`src/rtl/acc_cpu_controller.sv`:
```
// acc_cpu_controller
//   Fetch/decode/execute sequencer for the 16-bit accumulator CPU. It owns
//   PC, IR, MBR and AC. It drives a synchronous single-port RAM and a
//   combinational ALU.
//
// Ports
//   clk, rst     : rising-edge clock, synchronous active-high reset
//   start        : leave IDLE, load PC with START_ADDR and begin fetching
//   mem_addr     : registered RAM word address
//   mem_cs/we/oe : RAM chip select / write enable / output enable
//   mem_wdata    : RAM write data (the top level tristates the bus with !oe)
//   mem_rdata    : RAM read data, valid one cycle after the address is
//                  registered with cs=1, oe=1
//   alu_a/alu_b  : registered ALU operands
//   alu_sel      : 01 add, 10 sub, 00 idle
//   alu_out      : combinational ALU result
//   pc, ac, ir   : architectural state, for debug
//   busy         : high in every state except IDLE and HALTED
//   halted       : high in HALTED
//   illegal_op   : sticky, set when an undefined opcode is executed
//
// Optional build macro ACC_CPU_PERF_EN adds two saturating 32-bit counters:
//   cycle_cnt    : number of busy cycles
//   instr_cnt    : number of completed instructions (HALT included)
module acc_cpu_controller #(
  parameter int unsigned ADDR_WIDTH = 12,
  parameter int unsigned DATA_WIDTH = 16,
  parameter int unsigned START_ADDR = 'h100
) (
  input  logic                  clk,
  input  logic                  rst,
  input  logic                  start,
  output logic [ADDR_WIDTH-1:0] mem_addr,
  output logic                  mem_cs,
  output logic                  mem_we,
  output logic                  mem_oe,
  output logic [DATA_WIDTH-1:0] mem_wdata,
  input  logic [DATA_WIDTH-1:0] mem_rdata,
  output logic [DATA_WIDTH-1:0] alu_a,
  output logic [DATA_WIDTH-1:0] alu_b,
  output logic [1:0]            alu_sel,
  input  logic [DATA_WIDTH-1:0] alu_out,
  output logic [ADDR_WIDTH-1:0] pc,
  output logic [DATA_WIDTH-1:0] ac,
  output logic [DATA_WIDTH-1:0] ir,
  output logic                  busy,
  output logic                  halted,
  output logic                  illegal_op
`ifdef ACC_CPU_PERF_EN
  ,
  output logic [31:0]           cycle_cnt,
  output logic [31:0]           instr_cnt
`endif
);

  typedef enum logic [3:0] {
    S_IDLE,
    S_F1,
    S_F2,
    S_F3,
    S_DEC,
    S_E1,
    S_E2,
    S_E3,
    S_E4,
    S_E5,
    S_HALTED
  } state_e;

  typedef enum logic [3:0] {
    OP_LOAD  = 4'h1,
    OP_STORE = 4'h2,
    OP_ADD   = 4'h3,
    OP_SUBT  = 4'h4,
    OP_HALT  = 4'h7,
    OP_SKIP  = 4'h8,
    OP_JUMP  = 4'h9,
    OP_CLEAR = 4'hA
  } opcode_e;

  state_e                state_q, state_d;
  logic [ADDR_WIDTH-1:0] pc_q, pc_d;
  logic [DATA_WIDTH-1:0] ir_q, ir_d;
  logic [DATA_WIDTH-1:0] mbr_q, mbr_d;
  logic [DATA_WIDTH-1:0] ac_q, ac_d;
  logic [ADDR_WIDTH-1:0] addr_q, addr_d;
  logic                  cs_q, cs_d;
  logic                  we_q, we_d;
  logic                  oe_q, oe_d;
  logic [DATA_WIDTH-1:0] wdata_q, wdata_d;
  logic [DATA_WIDTH-1:0] alu_a_q, alu_a_d;
  logic [DATA_WIDTH-1:0] alu_b_q, alu_b_d;
  logic [1:0]            alu_sel_q, alu_sel_d;
  logic                  illegal_q, illegal_d;

  opcode_e               opcode;
  logic [ADDR_WIDTH-1:0] operand;
  logic                  skip_c;
  logic                  busy_c;

  assign opcode  = opcode_e'(ir_q[DATA_WIDTH-1 -: 4]);
  assign operand = ir_q[ADDR_WIDTH-1:0];
  assign busy_c  = !(state_q inside {S_IDLE, S_HALTED});

  // SKIPCOND condition. AC is treated as two's complement, so "negative"
  // is the sign bit and "positive" is a clear sign bit with a nonzero value.
  always_comb begin
    skip_c = 1'b0;
    unique case (ir_q[ADDR_WIDTH-1 -: 2])
      2'b00:   skip_c = ac_q[DATA_WIDTH-1];
      2'b01:   skip_c = (ac_q == '0);
      2'b10:   skip_c = !ac_q[DATA_WIDTH-1] && (ac_q != '0);
      default: skip_c = 1'b0;
    endcase
  end

  // Memory and ALU controls are registered. A value assigned in state X is
  // seen by the RAM or ALU during the cycle after X. This is why STORE
  // raises we in E2 and the write lands at the end of E3.
  always_comb begin
    state_d   = state_q;
    pc_d      = pc_q;
    ir_d      = ir_q;
    mbr_d     = mbr_q;
    ac_d      = ac_q;
    addr_d    = addr_q;
    cs_d      = cs_q;
    we_d      = we_q;
    oe_d      = oe_q;
    wdata_d   = wdata_q;
    alu_a_d   = alu_a_q;
    alu_b_d   = alu_b_q;
    alu_sel_d = alu_sel_q;
    illegal_d = illegal_q;

    unique case (state_q)
      S_IDLE: begin
        if (start) begin
          pc_d    = ADDR_WIDTH'(START_ADDR);
          state_d = S_F1;
        end
      end

      S_F1: begin
        addr_d  = pc_q;
        cs_d    = 1'b1;
        oe_d    = 1'b1;
        we_d    = 1'b0;
        state_d = S_F2;
      end

      S_F2: state_d = S_F3;

      S_F3: begin
        ir_d    = mem_rdata;
        pc_d    = pc_q + ADDR_WIDTH'(1);
        cs_d    = 1'b0;
        state_d = S_DEC;
      end

      S_DEC: state_d = S_E1;

      S_E1: begin
        state_d = S_F1;
        unique case (opcode)
          OP_LOAD, OP_ADD, OP_SUBT: begin
            addr_d  = operand;
            cs_d    = 1'b1;
            oe_d    = 1'b1;
            state_d = S_E2;
          end
          OP_STORE: begin
            addr_d  = operand;
            cs_d    = 1'b1;
            mbr_d   = ac_q;
            state_d = S_E2;
          end
          OP_HALT:  state_d = S_HALTED;
          OP_SKIP:  if (skip_c) pc_d = pc_q + ADDR_WIDTH'(1);
          OP_JUMP:  pc_d = operand;
          OP_CLEAR: ac_d = '0;
          default:  illegal_d = 1'b1;
        endcase
      end

      S_E2: begin
        if (opcode == OP_STORE) begin
          oe_d    = 1'b0;
          we_d    = 1'b1;
          wdata_d = mbr_q;
        end
        state_d = S_E3;
      end

      S_E3: begin
        cs_d = 1'b0;
        if (opcode == OP_STORE) begin
          we_d    = 1'b0;
          oe_d    = 1'b1;
          state_d = S_F1;
        end else begin
          mbr_d   = mem_rdata;
          state_d = S_E4;
        end
      end

      S_E4: begin
        if (opcode == OP_LOAD) begin
          ac_d    = mbr_q;
          state_d = S_F1;
        end else begin
          alu_a_d   = ac_q;
          alu_b_d   = mbr_q;
          alu_sel_d = (opcode == OP_SUBT) ? 2'b10 : 2'b01;
          state_d   = S_E5;
        end
      end

      S_E5: begin
        ac_d      = alu_out;
        alu_sel_d = 2'b00;
        state_d   = S_F1;
      end

      S_HALTED: state_d = S_HALTED;

      default: state_d = S_IDLE;
    endcase
  end

  always_ff @(posedge clk) begin
    if (rst) begin
      state_q   <= S_IDLE;
      pc_q      <= '0;
      ir_q      <= '0;
      mbr_q     <= '0;
      ac_q      <= '0;
      addr_q    <= '0;
      cs_q      <= 1'b0;
      we_q      <= 1'b0;
      oe_q      <= 1'b1;
      wdata_q   <= '0;
      alu_a_q   <= '0;
      alu_b_q   <= '0;
      alu_sel_q <= 2'b00;
      illegal_q <= 1'b0;
    end else begin
      state_q   <= state_d;
      pc_q      <= pc_d;
      ir_q      <= ir_d;
      mbr_q     <= mbr_d;
      ac_q      <= ac_d;
      addr_q    <= addr_d;
      cs_q      <= cs_d;
      we_q      <= we_d;
      oe_q      <= oe_d;
      wdata_q   <= wdata_d;
      alu_a_q   <= alu_a_d;
      alu_b_q   <= alu_b_d;
      alu_sel_q <= alu_sel_d;
      illegal_q <= illegal_d;
    end
  end

  assign mem_addr   = addr_q;
  assign mem_cs     = cs_q;
  assign mem_we     = we_q;
  assign mem_oe     = oe_q;
  assign mem_wdata  = wdata_q;
  assign alu_a      = alu_a_q;
  assign alu_b      = alu_b_q;
  assign alu_sel    = alu_sel_q;
  assign pc         = pc_q;
  assign ac         = ac_q;
  assign ir         = ir_q;
  assign busy       = busy_c;
  assign halted     = (state_q == S_HALTED);
  assign illegal_op = illegal_q;

`ifdef ACC_CPU_PERF_EN
  logic [31:0] cycle_cnt_q;
  logic [31:0] instr_cnt_q;
  logic        instr_done;

  // An instruction completes when execute hands back to F1, or when HALT
  // enters HALTED.
  assign instr_done = ((state_d == S_F1) && (state_q inside {S_E1, S_E2, S_E3, S_E4, S_E5}))
                   || ((state_d == S_HALTED) && (state_q != S_HALTED));

  always_ff @(posedge clk) begin
    if (rst) begin
      cycle_cnt_q <= '0;
      instr_cnt_q <= '0;
    end else begin
      if (busy_c && (cycle_cnt_q != '1)) cycle_cnt_q <= cycle_cnt_q + 32'd1;
      if (instr_done && (instr_cnt_q != '1)) instr_cnt_q <= instr_cnt_q + 32'd1;
    end
  end

  assign cycle_cnt = cycle_cnt_q;
  assign instr_cnt = instr_cnt_q;
`endif

endmodule

```
`config.mk`:
```
export PLATFORM = asap7
export DESIGN_NAME = acc_cpu_controller
export DESIGN_NICKNAME = d
export VERILOG_FILES = /design/src/rtl/acc_cpu_controller.sv
export SDC_FILE = /design/constraint.sdc
export NUM_CORES = 1
export LEC_CHECK = 0
export ABC_CLOCK_PERIOD_IN_PS = 268
export BUFFER_PORTS_ARGS = -buffer_cell BUFx2_ASAP7_75t_R
export CORE_MARGIN = 1.2
export CORE_UTILIZATION = 30
export CORNER = BC
export CTS_CLUSTER_SIZE = 12
export DETAILED_ROUTE_END_ITERATION = 12
export GPL_ROUTABILITY_DRIVEN = 0
export PLACE_DENSITY = 0.47
export REMOVE_ABC_BUFFERS = 1
export SLEW_MARGIN = 15
export SYNTH_ARGS = -nofsm -noshare
export SYNTH_HDL_FRONTEND = slang
export SYNTH_SLANG_ARGS = --single-unit
```
`constraint.sdc`:
```
# times in ps, capacitances in fF
create_clock -name clk -period 268 [get_ports clk]
set_input_delay 53.6 -clock clk [delete_from_list [all_inputs] [get_ports clk]]
set_output_delay 53.6 -clock clk [all_outputs]
set_load 2 [all_outputs]
```
== Yosys cells after proc, flatten, opt, wreduce, memory -nomap -nowiden ==
Cells that the tools add are included.
W data, S select, Z words.
Storage, ports and cells
  register bits after elaboration: 130
  input port bits: 35
Operators by class
  $add $sub $neg: 1
  eq/ne operators: 32
  muxes and demuxes: 28
  bitwise gates (word level): 2
  reduce and logical (&&, ||, !) cells: 31
Operator list (number)
  $mux W16: 4
  $pmux W12 S2: 2
  $pmux W16 S3: 1
  $pmux W4 S11: 1
  $mux W12: 3
  $pmux W12 S3: 1
  $pmux W16 S2: 1
  $eq A4 B3 Y1 const B: 6
  $eq A4 B4 Y1 const B: 6
  $eq A4 B2 Y1 const B: 4
  $logic_not A16 Y1: 1
  $ne A2 B2 Y1 const B: 8
  $reduce_bool A16 Y1: 1
  $add A12 B1 Y12 const B: 1
  $mux W4: 3
  $reduce_and A2 Y1: 6
  $reduce_bool A3 Y1: 4
  $pmux W1 S3: 3
  $reduce_and A3 Y1: 3
  $eq A4 B1 Y1 const B: 2
  $pmux W4 S2: 1
  $reduce_and A4 Y1: 2
  $reduce_bool A2 Y1: 4
  $reduce_or A8 Y1: 1
  other kinds (18): 25

== Logic depth before layout (Yosys ltp) ==
Gate-level depths: netlist (run 1).
  depth after elaboration: 6
  gate-level depth with buffers: 9
  mapped depth without buffers: 6

== Least setup slack after synthesis (run 1) ==
No wires, ideal clock.
  path type: reg-to-reg
  from: register ir_q[13], in the netlist ir[13]
  to: register mbr_q[10]
  arrival: 208.5 ps
  required time: 252.8 ps
  setup slack: 44.3 ps
  cell stages (with the launch flop): 8
  path buffers: 2
  cells stage by stage: DFFHQNx1 BUFx2 OR4x2 XNOR2x1 OR4x2 BUFx6f NAND2x1 OA211x2
On the way
  cells in the longest elaborated chain, start to end: 3
  elaborated cells on any way between the ends: 4
  those cells by class: eq/ne (3); reduce/logical (1)
RTL lines
  from (decl): line 83  | logic [DATA_WIDTH-1:0] ir_q, ir_d;
  from (signal assigned): line 250  | ir_q <= ir_d;
  $eq A4 B2 Y1 *: line 165, 197
  $ne A2 B2 Y1 (no line)
  $reduce_and A3 Y1 (no line) *
  to (signal assigned): line 251  | mbr_q <= mbr_d;
  to (decl): line 84  | logic [DATA_WIDTH-1:0] mbr_q, mbr_d;
Mark *: on every way between the ends. The rest lies on a longest branch, timed or not.
A chain may end at the register's enable or synchronous reset.

== Final worst setup path (run 1) ==
  from: register ir_q[14], in the netlist ir[14]
  to: register ac_q[6], in the netlist ac[6]
On the way
  cells in the longest elaborated chain, start to end: 3
  elaborated cells on any way between the ends: 5
  those cells by class: eq/ne (4); reduce/logical (1)
RTL lines
  $eq A4 B4 Y1 / $eq A4 B1 Y1 (equally long branches): line 165, 208
  $ne A2 B1 Y1 (no line) / $ne A2 B2 Y1 (equally long branches)
  $reduce_and A3 Y1 (no line) *
  to (signal assigned): line 237  | ac_q <= '0;
  to (signal assigned): line 252  | ac_q <= ac_d;
  to (decl): line 85  | logic [DATA_WIDTH-1:0] ac_q, ac_d;
Marked as above.

==> results.ini, run 1 <==
[run_status]
status=complete, no violations

[power]
p_comb_share_pct=9.2
vdd_ir_drop_max_v=0.004630
p_int_mw=1.478
power_frac_seq_pct=40.5
fin_total_pwr_mw=1.928
leakage_nw=79.57
power_density_mw_per_mm2=16910
p_switching_mw=0.4498
pwr-share-clk_pct=50.3
swShare_pct=23.33

[global_routing]
grt_max_degree=50
gr-total-overflow=0
grt_util_all_layers_pct=7.655
grt_pass1_vias=6672
grt_pass1_wl_um=3862

[die]
start_util_pct=30.54
rows=65
io_pins=147
die_x_um=20.22
core_area_um2=311.8
die_h_um=20.22
design.die.area_um2=408.7

[detailed_routing]
firstDrtPassIters=4
drt_iter0_drc=192
vias_per_cell=7.119
drc=0
wl_um=2620
num_vias=7418
routedWlPerCell_um=2.514
detail-route-antenna-nets=0

[clock_tree]
cts_sinks=130
clkLatencyLatePin_ps=64
cts_buffers=17
cts_root_buf=BUFx4
cts_tree=built
clk_pin_slew_worst_paths_ps=13
clockBufferDepth=2
h-tree-depth=4

[sta]
period_needed_ps=256.7
slew_headroom_pct=69.66
setup_slack_ps=11.28
fin_skew_ps=4.712
tightestPinTransition_ps=97.09
hold_viol=0
setup_viol=0
slew_viol_final=0
fmax_ghz=3.895
min_period_over_period_pct=95.79
rsz0062_at_grt=no
fin_hold_ws_ps=17.51

[setup_path]
max_stage_delay_ps=58
cpMaxStageDelayCell=DFFHQNx1
critical_path_depth=8
path_cells=BUFx3 > AND3x1 > INVx1 > OA21x2 > AO21x2 > BUFx6f > AO221x1 > AND3x2
reg2regPathDepth=8
critPathArrivalTime_ps=313
path_delay_family=compound AO/OA/AOI/OAI gates
crit_type=flip-flop to flip-flop
critPathLaunchType=flip-flop
end_kind=flip-flop
cp_num_buf_inv=3
cp.required_ps=324
cp_max_fo=32

[hold_path]
min_path_cells=3
hold_path_class=primary input to flip-flop

[placed_design]
pre_cts_slack_ps=21.30
dp_hpwl_um=1898
place_area_um2=107.6
io_buffers=146

[synthesis]
ys_top_cells_by_count=132 x INVx1, 130 x DFFHQNx1, 104 x NAND2x1, 104 x OA211x2, 43 x BUFx2
yosys_warnings=1
async_reset_ff_share_pct=0
ys_seq_area_share_pct=39.80
synth_seq_cells=130
synth-xor-area-share_pct=1.026
syn_area_per_cell_um2=0.1245
synthCells=765
synth_top_area_share_pct=39.80
synth_compound_area_share_pct=25.92
ys.flop_type=DFFHQNx1
yosys.area_share.adder_pct=0
synth_comb_area_leader=compound AO/OA/AOI/OAI gates
synth-simple-area-share_pct=21.56
syn_area_um2=95.24
synth_cell_types=40
synthTopCellsByArea=DFFHQNx1 40%, OA211x2 13%, NAND2x1 9.6%, INVx1 6.1%, AO21x1 3.5%
yosys.area.top_type=DFFHQNx1
yosysMostFrequentCell=INVx1

[layout]
stdcell_area_um2=114.0
nets=935
drive_gt1_share_pct=44.08
areaGrowthSynthToFinish_pct=19.70
diodes=0
fin_util_pct=36.56

[job]
cap_violations=0

==> metal layers <==
| metal | vias to the layer above | wire length (um) | share of wire, % | GRT usage, % |
|---|---|---|---|---|
| M1 | 2863 | - | - | - |
| M2 | 4067 | 1189 | 45 | 19.18 |
| M3 | 408 | 1126 | 43 | 13.44 |
| M4 | 80 | 234 | 8.9 | 3.193 |
| M5 | 0 | 70 | 2.7 | 1.752 |
| M6 | 0 | 0 | 0 | 0 |
| M7 | - | 0 | 0 | 0 |
==> cell usage in the layout, fill, tap and decap left out, types with 10 or more instances in the layout <==
cell type and instances:
AND2x2 26, AND3x2 14, AND4x1 17, AO21x1 38, AO221x1 19, AOI211x1 16, BUFx10 16, BUFx2 146
BUFx3 23, DFFHQNx1 128, INVx1 131, NAND2x1 104, NOR2x1 10, OA211x2 104, OA21x2 11, OR2x2 20
OR4x1 11
==> flip-flops by register name, indices dropped and copies added, names as in the netlist <==
signal	cells
mem_cs	1
illegal_op	1
state_q	4
pc	12
alu_b	16
mem_oe	1
ac	16
ir	16
mbr_q	16
alu_sel	2
mem_addr	12
mem_we	1
mem_wdata	16
alu_a	16
==> power by group through the flow <==
| stage | clock network (mW) | logic, mW | registers (mW) |
|---|---|---|---|
| floorplan | 0 | 0.116 | 0.802 |
| global placement | 0 | 0.179 | 0.803 |
| detailed placement | 0 | 0.178 | 0.803 |
| CTS | 0.981 | 0.179 | 0.780 |
| global route | 1.00 | 0.187 | 0.781 |
| finish | 0.970 | 0.178 | 0.780 |
==> worst paths after layout <==
path | to | from | slack [ps]
setup reg to reg | ac[6] | ir[14] | 11
hold / removal | ac[13] | alu_out[13] | 18
setup / recovery | ac[6] | ir[14] | 11
hold reg to reg | mem_addr[9] | mem_addr[9] | 41
==> per-stage QoR <==
stage | instances | TNS, ps
finish | 1042 | 0
global placement | 1011 | 0
detailed placement | 1011 | 0
global route | 1042 | 0
floorplan | 706 | -1742
CTS | 1042 | 0
==> timing repair <==
item                       4_1_cts  5_1_grt
setup buffers                    0        0
hold buffers                     0        0
setup endpoints to repair        0        1
resized for setup                0        2
==> cell families (layout without fill, tap and decap cells) <==
group / after synthesis / count (layout)
and+or+nand+nor: 225 / 225
AOI/OAI and AO/OA: 208 / 208
buffers and inverters: 196 / 343
DFF: 130 / 130
xor gates and xnor gates: 6 / 6
==> worst reg2reg max path, delay by kind of cell, from the launching register on <==
| kind | cells | stage delay, ps |
|---|---|---|
| AND/OR/NAND/NOR | 2 | 34 |
| flip-flops | 1 | 58 |
| buffers and inverters | 3 | 50 |
| AO/OA/AOI/OAI | 3 | 108 |
==> cell type report <==
| cell class | instances | area (um^2) |
|---|---|---|
| Clock buffer | 25 | 5.817 |
| Clock inverter | 6 | 0.5540 |
| Fill cell | 1579 | 197.8 |
| Inverter | 137 | 6.182 |
| Multi-Input combinational cell | 439 | 46.19 |
| Sequential cell | 130 | 37.94 |
| Tap cell | 130 | 3.791 |
| Timing Repair Buffer | 175 | 13.53 |
Note: power is estimated with default switching activity, not from simulation.
==> run 2, diff against run 1 <==
--- a/config.mk
+++ b/config.mk
@@ -5,15 +5,14 @@
 export SDC_FILE = /design/constraint.sdc
 export NUM_CORES = 1
 export LEC_CHECK = 0
-export ABC_CLOCK_PERIOD_IN_PS = 268
+export ABC_CLOCK_PERIOD_IN_PS = 220
 export BUFFER_PORTS_ARGS = -buffer_cell BUFx2_ASAP7_75t_R
-export CORE_MARGIN = 1.2
 export CORE_UTILIZATION = 30
 export CORNER = BC
-export CTS_CLUSTER_SIZE = 12
+export CTS_CLUSTER_SIZE = 40
 export DETAILED_ROUTE_END_ITERATION = 12
 export GPL_ROUTABILITY_DRIVEN = 0
-export PLACE_DENSITY = 0.47
+export PLACE_DENSITY = 0.49
 export REMOVE_ABC_BUFFERS = 1
 export SLEW_MARGIN = 15
 export SYNTH_ARGS = -nofsm -noshare
==> constraint.sdc (replaced) <==
# times in ps, capacitances in fF
create_clock -name clk -period 220 [get_ports clk]
set_input_delay 44 -clock clk [delete_from_list [all_inputs] [get_ports clk]]
set_output_delay 44 -clock clk [all_outputs]
set_load 2 [all_outputs]
==> run 2 against run 1 <==
Net effect: the run now ends with negative setup slack unresolved; first-iteration DRC count is 13% lower; final cell count is 7.4% higher; largest power group unchanged; flip-flop and latch count stayed put; critical endpoint is now ac[2]; critical path depth stayed put; clock skew hardly changed; register-to-register slack worse by 21 ps; worst setup slack worse by 21 ps; global-route usage is 0.51 points higher; routed wire length is 4.7% higher; cell area is 7.9% higher.
==> results.ini, run 2 (same netlist as run 1, synthesis figures left out) <==
[sta]
slew_viol_final=0  ; unchanged
tightestPinTransition_ps=96.28  ; -0.8116 ps
min_period_over_period_pct=104.3  ; +8.5 points
setup_viol=18  ; +18
fmax_ghz=4.359  ; +12%
fin_skew_ps=4.724  ; +0.01229 ps
period_needed_ps=229.4  ; -27.29 ps
setup_slack_ps=-9.430  ; -20.71 ps
rsz0062_at_grt=yes
slew_headroom_pct=69.91  ; +0.25 points
hold_viol=0  ; unchanged

[setup_path]
path_cells=BUFx3 > INVx3 > OR4x1 > OR5x1 > AO21x2 > BUFx6f > AO221x1 > AND3x2
cp.required_ps=277  ; -47 ps
critPathArrivalTime_ps=287  ; -26 ps
cp_max_fo=8  ; -75%
reg2regPathDepth=8  ; unchanged
crit_type=flip-flop to flip-flop
cpMaxStageDelayCell=DFFHQNx1
end_kind=flip-flop
max_stage_delay_ps=43  ; -15 ps
critPathLaunchType=flip-flop

[die]
core_area_um2=311.8  ; unchanged
start_util_pct=30.54  ; unchanged
die_x_um=19.82  ; -2.0%
rows=65  ; unchanged
design.die.area_um2=392.7  ; -3.9%
die_h_um=19.82  ; -2.0%
io_pins=147  ; unchanged

[global_routing]
grt_pass1_vias=7089  ; +6.3%
grt_pass1_wl_um=3930  ; +1.8%
grt_max_degree=61  ; +22%
grt_util_all_layers_pct=8.163  ; +0.51 points
gr-total-overflow=0  ; unchanged

[power]
leakage_nw=93.49  ; +18%
vdd_ir_drop_max_v=0.006580  ; +42%
fin_total_pwr_mw=2.412  ; +25%
power_density_mw_per_mm2=19610  ; +16%

[placed_design]
dp_cells=1058  ; +4.6%
dp_hpwl_um=1930  ; +1.7%
io_buffers=146  ; unchanged

[detailed_routing]
drc=0  ; unchanged
drt_iter0_drc=168  ; -13%
num_vias=7870  ; +6.1%
vias_per_cell=7.033  ; -1.2%
routedWlPerCell_um=2.451  ; -2.5%
firstDrtPassIters=4  ; unchanged
detail-route-antenna-nets=0  ; unchanged
wl_um=2743  ; +4.7%

[clock_tree]
h-tree-depth=4  ; unchanged
clk_pin_slew_worst_paths_ps=13  ; about the same
hold_buffers=0  ; unchanged
cts_root_buf=BUFx4
cts_buffers=17  ; unchanged
cts_sinks=130  ; unchanged
clockBufferDepth=2  ; unchanged
cts_tree=built
clkLatencyLatePin_ps=63  ; about the same

[layout]
drive_gt1_share_pct=49.54  ; +5.5 points
nFillCells=1621  ; +2.7%
areaGrowthSynthToFinish_pct=29.18
final_cells=1119  ; +7.4%
nets=1012  ; +8.2%
diodes=0  ; unchanged
final_cell_mix=145 x BUFx2, 130 x INVx1, 130 x DFFHQNx1
layout_commonest_cell=BUFx2

[hold_path]
min_path_cells=3  ; unchanged
hold_path_class=primary input to flip-flop

[run_status]
violations=negative setup slack
status=finished, violations left

[job]
cap_violations=0  ; unchanged

[run 2: changes by cell type in the layout (fill, tap and decap cells not counted), moves of 3 or more]
cell / change
BUFx3: +58
NAND2x1: -9
NAND2x2: +9
BUFx6f: +15
INVx3: +3
[run 2: final cells by class]
class | instances | area [um^2] | area share [%]
clock buffers | 24 | 5.905 | 4.800
clock inverters | 7 | 0.5686 | 0.4622
inverters | 137 | 6.197 | 5.037
multi-input cells | 440 | 46.87 | 38.10
flip-flops and latches | 130 | 37.91 | 30.81
well taps | 130 | 3.791 | 3.081
repair buffers | 251 | 21.78 | 17.71
[run 2: where the power goes]
group / leakage (nW) / internal (mW) / switching [mW] / total (mW)
clock network: 6.21 / 0.790 / 0.409 / 1.20
logic: 65.9 / 0.137 / 0.132 / 0.268
registers: 21.3 / 0.927 / 0.0174 / 0.945
total: 93.5 / 1.85 / 0.558 / 2.41
[run 2: metrics by stage]
stage          util (%)  hold slack (ps)  instance area (um^2)  setup slack (ps)  setup TNS [ps]
5_1_grt           39.46            5.144                 123.0            -15.60          -184.9
2_1_floorplan         -            38.73                 90.26            -108.2           -6924
3_3_place_gp      36.13            40.40                 112.6            0.2476               0
3_5_place_dp      36.13            40.31                 112.6           -0.1107         -0.1107
4_1_cts           38.70            6.118                 120.7            -9.023          -36.38
6_report          39.46            7.643                 123.0            -9.430          -113.3
[run 2: worst paths after layout]
check / start / end / slack (ps)
setup / recovery: state_q[3] / ac[2] / -9
hold / removal: alu_out[4] / ac[4] / 8
setup reg to reg: state_q[3] / ac[2] / -9
hold reg to reg: mem_addr[6] / mem_addr[6] / 41
[run 2: timing repair]
item | CTS | global route
setup endpoints to repair | 2 | 69
resized for setup | 7 | 23
endpoints found under the hold margin | 0 | 0
pin swaps | 8 | 17
gates cloned | 0 | 6
setup buffers | 15 | 9
[run 2: worst max-delay path, delay by kind of cell, from the launching register on]
family,cells,cell delay (ps)
AO/OA/AOI/OAI,2,53
flip-flops,1,43
buffers and inverters,3,44
AND/OR/NAND/NOR,3,79
[run 2: routing by layer]
| layer | up-vias | routed length [um] | track usage (%) |
|---|---|---|---|
| M6 | 0 | 0 | 0 |
| M4 | 81 | 235 | 2.802 |
| M1 | 3020 | - | - |
| M2 | 4317 | 1160 | 19.50 |
| M7 | - | 0 | 0 |
| M3 | 452 | 1264 | 15.58 |
| M5 | 0 | 83 | 2.004 |
==> run 3, diff against run 2 <==
--- a/config.mk
+++ b/config.mk
@@ -9,7 +9,7 @@
 export BUFFER_PORTS_ARGS = -buffer_cell BUFx2_ASAP7_75t_R
 export CORE_UTILIZATION = 30
 export CORNER = BC
-export CTS_CLUSTER_SIZE = 40
+export CTS_CLUSTER_SIZE = 8
 export DETAILED_ROUTE_END_ITERATION = 12
 export GPL_ROUTABILITY_DRIVEN = 0
 export PLACE_DENSITY = 0.49
==> constraint.sdc (replaced) <==
# times in ps, capacitances in fF
create_clock -name clk -period 220 [get_ports clk]
set_input_delay 22 -clock clk [delete_from_list [all_inputs] [get_ports clk]]
set_output_delay 22 -clock clk [all_outputs]
set_load 2 [all_outputs]
==> run 3 against run 2 <==
Net effect: the run now ends clean; sequential power barely moved; cell area fell by 0.17%; clock skew fell by 0.30 ps; non-clock buffer count rose by 29; flip-flop and latch count did not move; combinational power barely moved; largest power group unchanged.
==> results.ini, run 3 (same netlist as run 1, synthesis figures left out) <==
[detailed_routing]
vias_per_cell=6.777  ; -3.6%
wl_m2_um=1195  ; +3.0%
routed.top_layer=M5
route.m4.wl_um=186  ; -21%
m3WireLength_um=1183  ; -6.4%
routedWlPerCell_um=2.294  ; -6.4%
drc=0  ; unchanged
firstDrtPassIters=4  ; unchanged
detail-route-antenna-nets=0  ; unchanged
drt_iter0_drc=228  ; +36%
wl_um=2636  ; -3.9%
num_vias=7787  ; -1.1%

[setup_path]
path_cells=OR4x1 > OR5x1 > AO21x2 > BUFx3 > AO221x1 > AND3x2
crit_type=flip-flop to flip-flop
cp.required_ps=276  ; about the same
r2r_start=state_q[0]
cpMaxStageDelayCell=DFFHQNx2
end_kind=flip-flop
critPathLaunchType=flip-flop
max_stage_delay_ps=55  ; +13 ps
cp_max_fo=9  ; +1
critPathArrivalTime_ps=272  ; -14 ps
startpoint=state_q[0]

[global_routing]
gr-total-overflow=0  ; unchanged
grt_pass1_wl_um=3922  ; -0.20%
grt_max_degree=61  ; unchanged
grt_util_all_layers_pct=8.087  ; -0.076 points
grt_pass1_vias=7104  ; +0.21%

[layout]
drive_gt1_share_pct=50.34  ; +0.80 points
ff_latch_area_um2=37.92  ; about the same
nets=1041  ; +2.9%
nFillCells=1638  ; +1.0%
final_cells=1149  ; +2.7%
final_cell_mix=198 x BUFx2, 131 x INVx1, 129 x DFFHQNx1
multi_input_area_um2=46.47  ; -0.87%
areaGrowthSynthToFinish_pct=28.96
diodes=0  ; unchanged
stdcell_area_um2=122.8  ; -0.17%
layout_commonest_cell=BUFx2
fin_util_pct=39.39  ; -0.065 points

[clock_tree]
cts_root_buf=BUFx4
cts_buffers=17  ; unchanged
clockBufferDepth=2  ; unchanged
h-tree-depth=4  ; unchanged
cts_sinks=130  ; unchanged
clk_pin_slew_worst_paths_ps=12  ; about the same
clkLatencyLatePin_ps=63  ; about the same
cts_tree=built

[placed_design]
io_buffers=146  ; unchanged
pre_cts_slack_ps=-1.012  ; -0.9017 ps
place_area_um2=112.3  ; -0.34%
dp_hpwl_um=1907  ; -1.2%
dp_cells=1055  ; -0.28%

[hold_path]
min_from=mem_rdata[9]
hold_path_class=primary input to flip-flop

[sta]
fin_hold_ws_ps=7.247  ; -0.3956 ps
slew_headroom_pct=72.08  ; +2.2 points
period_needed_ps=216.1  ; -13.30 ps
fin_skew_ps=4.424  ; -0.2997 ps
hold_viol=0  ; unchanged
fmax_ghz=4.627  ; +6.2%
setup_viol=0  ; -18
rsz0062_at_grt=yes
finalSetupTns_ps=0  ; +113.3 ps
slew_viol_final=0  ; unchanged
tightestPinTransition_ps=89.34  ; -6.939 ps
setup_slack_ps=3.866  ; +13.30 ps
min_period_over_period_pct=98.24  ; -6.0 points

[power]
leakage_nw=90.08  ; -3.7%
swShare_pct=23.76  ; +0.61 points
pwr-share-clk_pct=46.1  ; -3.6 points
p_int_mw=1.721  ; -7.2%
fin_total_pwr_mw=2.257  ; -6.4%
vdd_ir_drop_max_v=0.006870  ; +4.4%
power_frac_seq_pct=42.0  ; +2.8 points
p_switching_mw=0.5363  ; -4.0%
p_comb_share_pct=11.9  ; +0.8 points
power_density_mw_per_mm2=18380  ; -6.3%

[die]
rows=65  ; unchanged
die_x_um=19.82  ; unchanged
start_util_pct=30.54  ; unchanged
die_h_um=19.82  ; unchanged
core_area_um2=311.8  ; unchanged
design.die.area_um2=392.7  ; unchanged
io_pins=147  ; unchanged

[run_status]
status=complete, no violations

[job]
cap_violations=0  ; unchanged

run 3: what timing repair did:
item | CTS | global route
hold buffers | 49 | 0
pin swaps | 1 | 3
resized for setup | 2 | 6
setup buffers | 2 | 10
setup endpoints to repair | 13 | 20
cloned | 0 | 1
endpoints found under the hold margin | 48 | 0
run 3: cell type report:
class / count / area share (%)
Sequential cell: 130 / 30.88
Timing Repair Buffer: 280 / 18.65
Multi-Input combinational cell: 440 / 37.83
Tap cell: 130 / 3.086
Inverter: 137 / 5.033
Clock buffer: 28 / 4.226
Clock inverter: 4 / 0.2968
run 3: power groups by stage:
stage          clock [mW]  sequential [mW]  combinational, mW
5_1_grt              1.08            0.948              0.283
2_1_floorplan           0            0.977              0.142
3_5_place_dp            0            0.975              0.242
6_report             1.04            0.948              0.269
3_3_place_gp            0            0.975              0.242
4_1_cts              1.05            0.948              0.262
run 3: per-layer routing:
layer  track usage (%)  up-vias
M1                   -     3079
M2               19.83     4276
M3               15.22      354
M4               2.642       78
M5               1.804        0
M6                   0        0
M7                   0        -
run 3: path summary, 6_finish.rpt:
path,to,slack [ps],cells after the start
hold / removal,mbr_q[9],7,4
hold reg to reg,mem_addr[8],41,1
setup reg to reg,ac[10],4,6
setup / recovery,ac[10],4,6
run 3: critical path, delay by kind of cell, from the launching register on:
family,cells,cell delay (ps)
simple gates,3,83
flops,1,55
compound gates,2,48
buf+inv,1,22
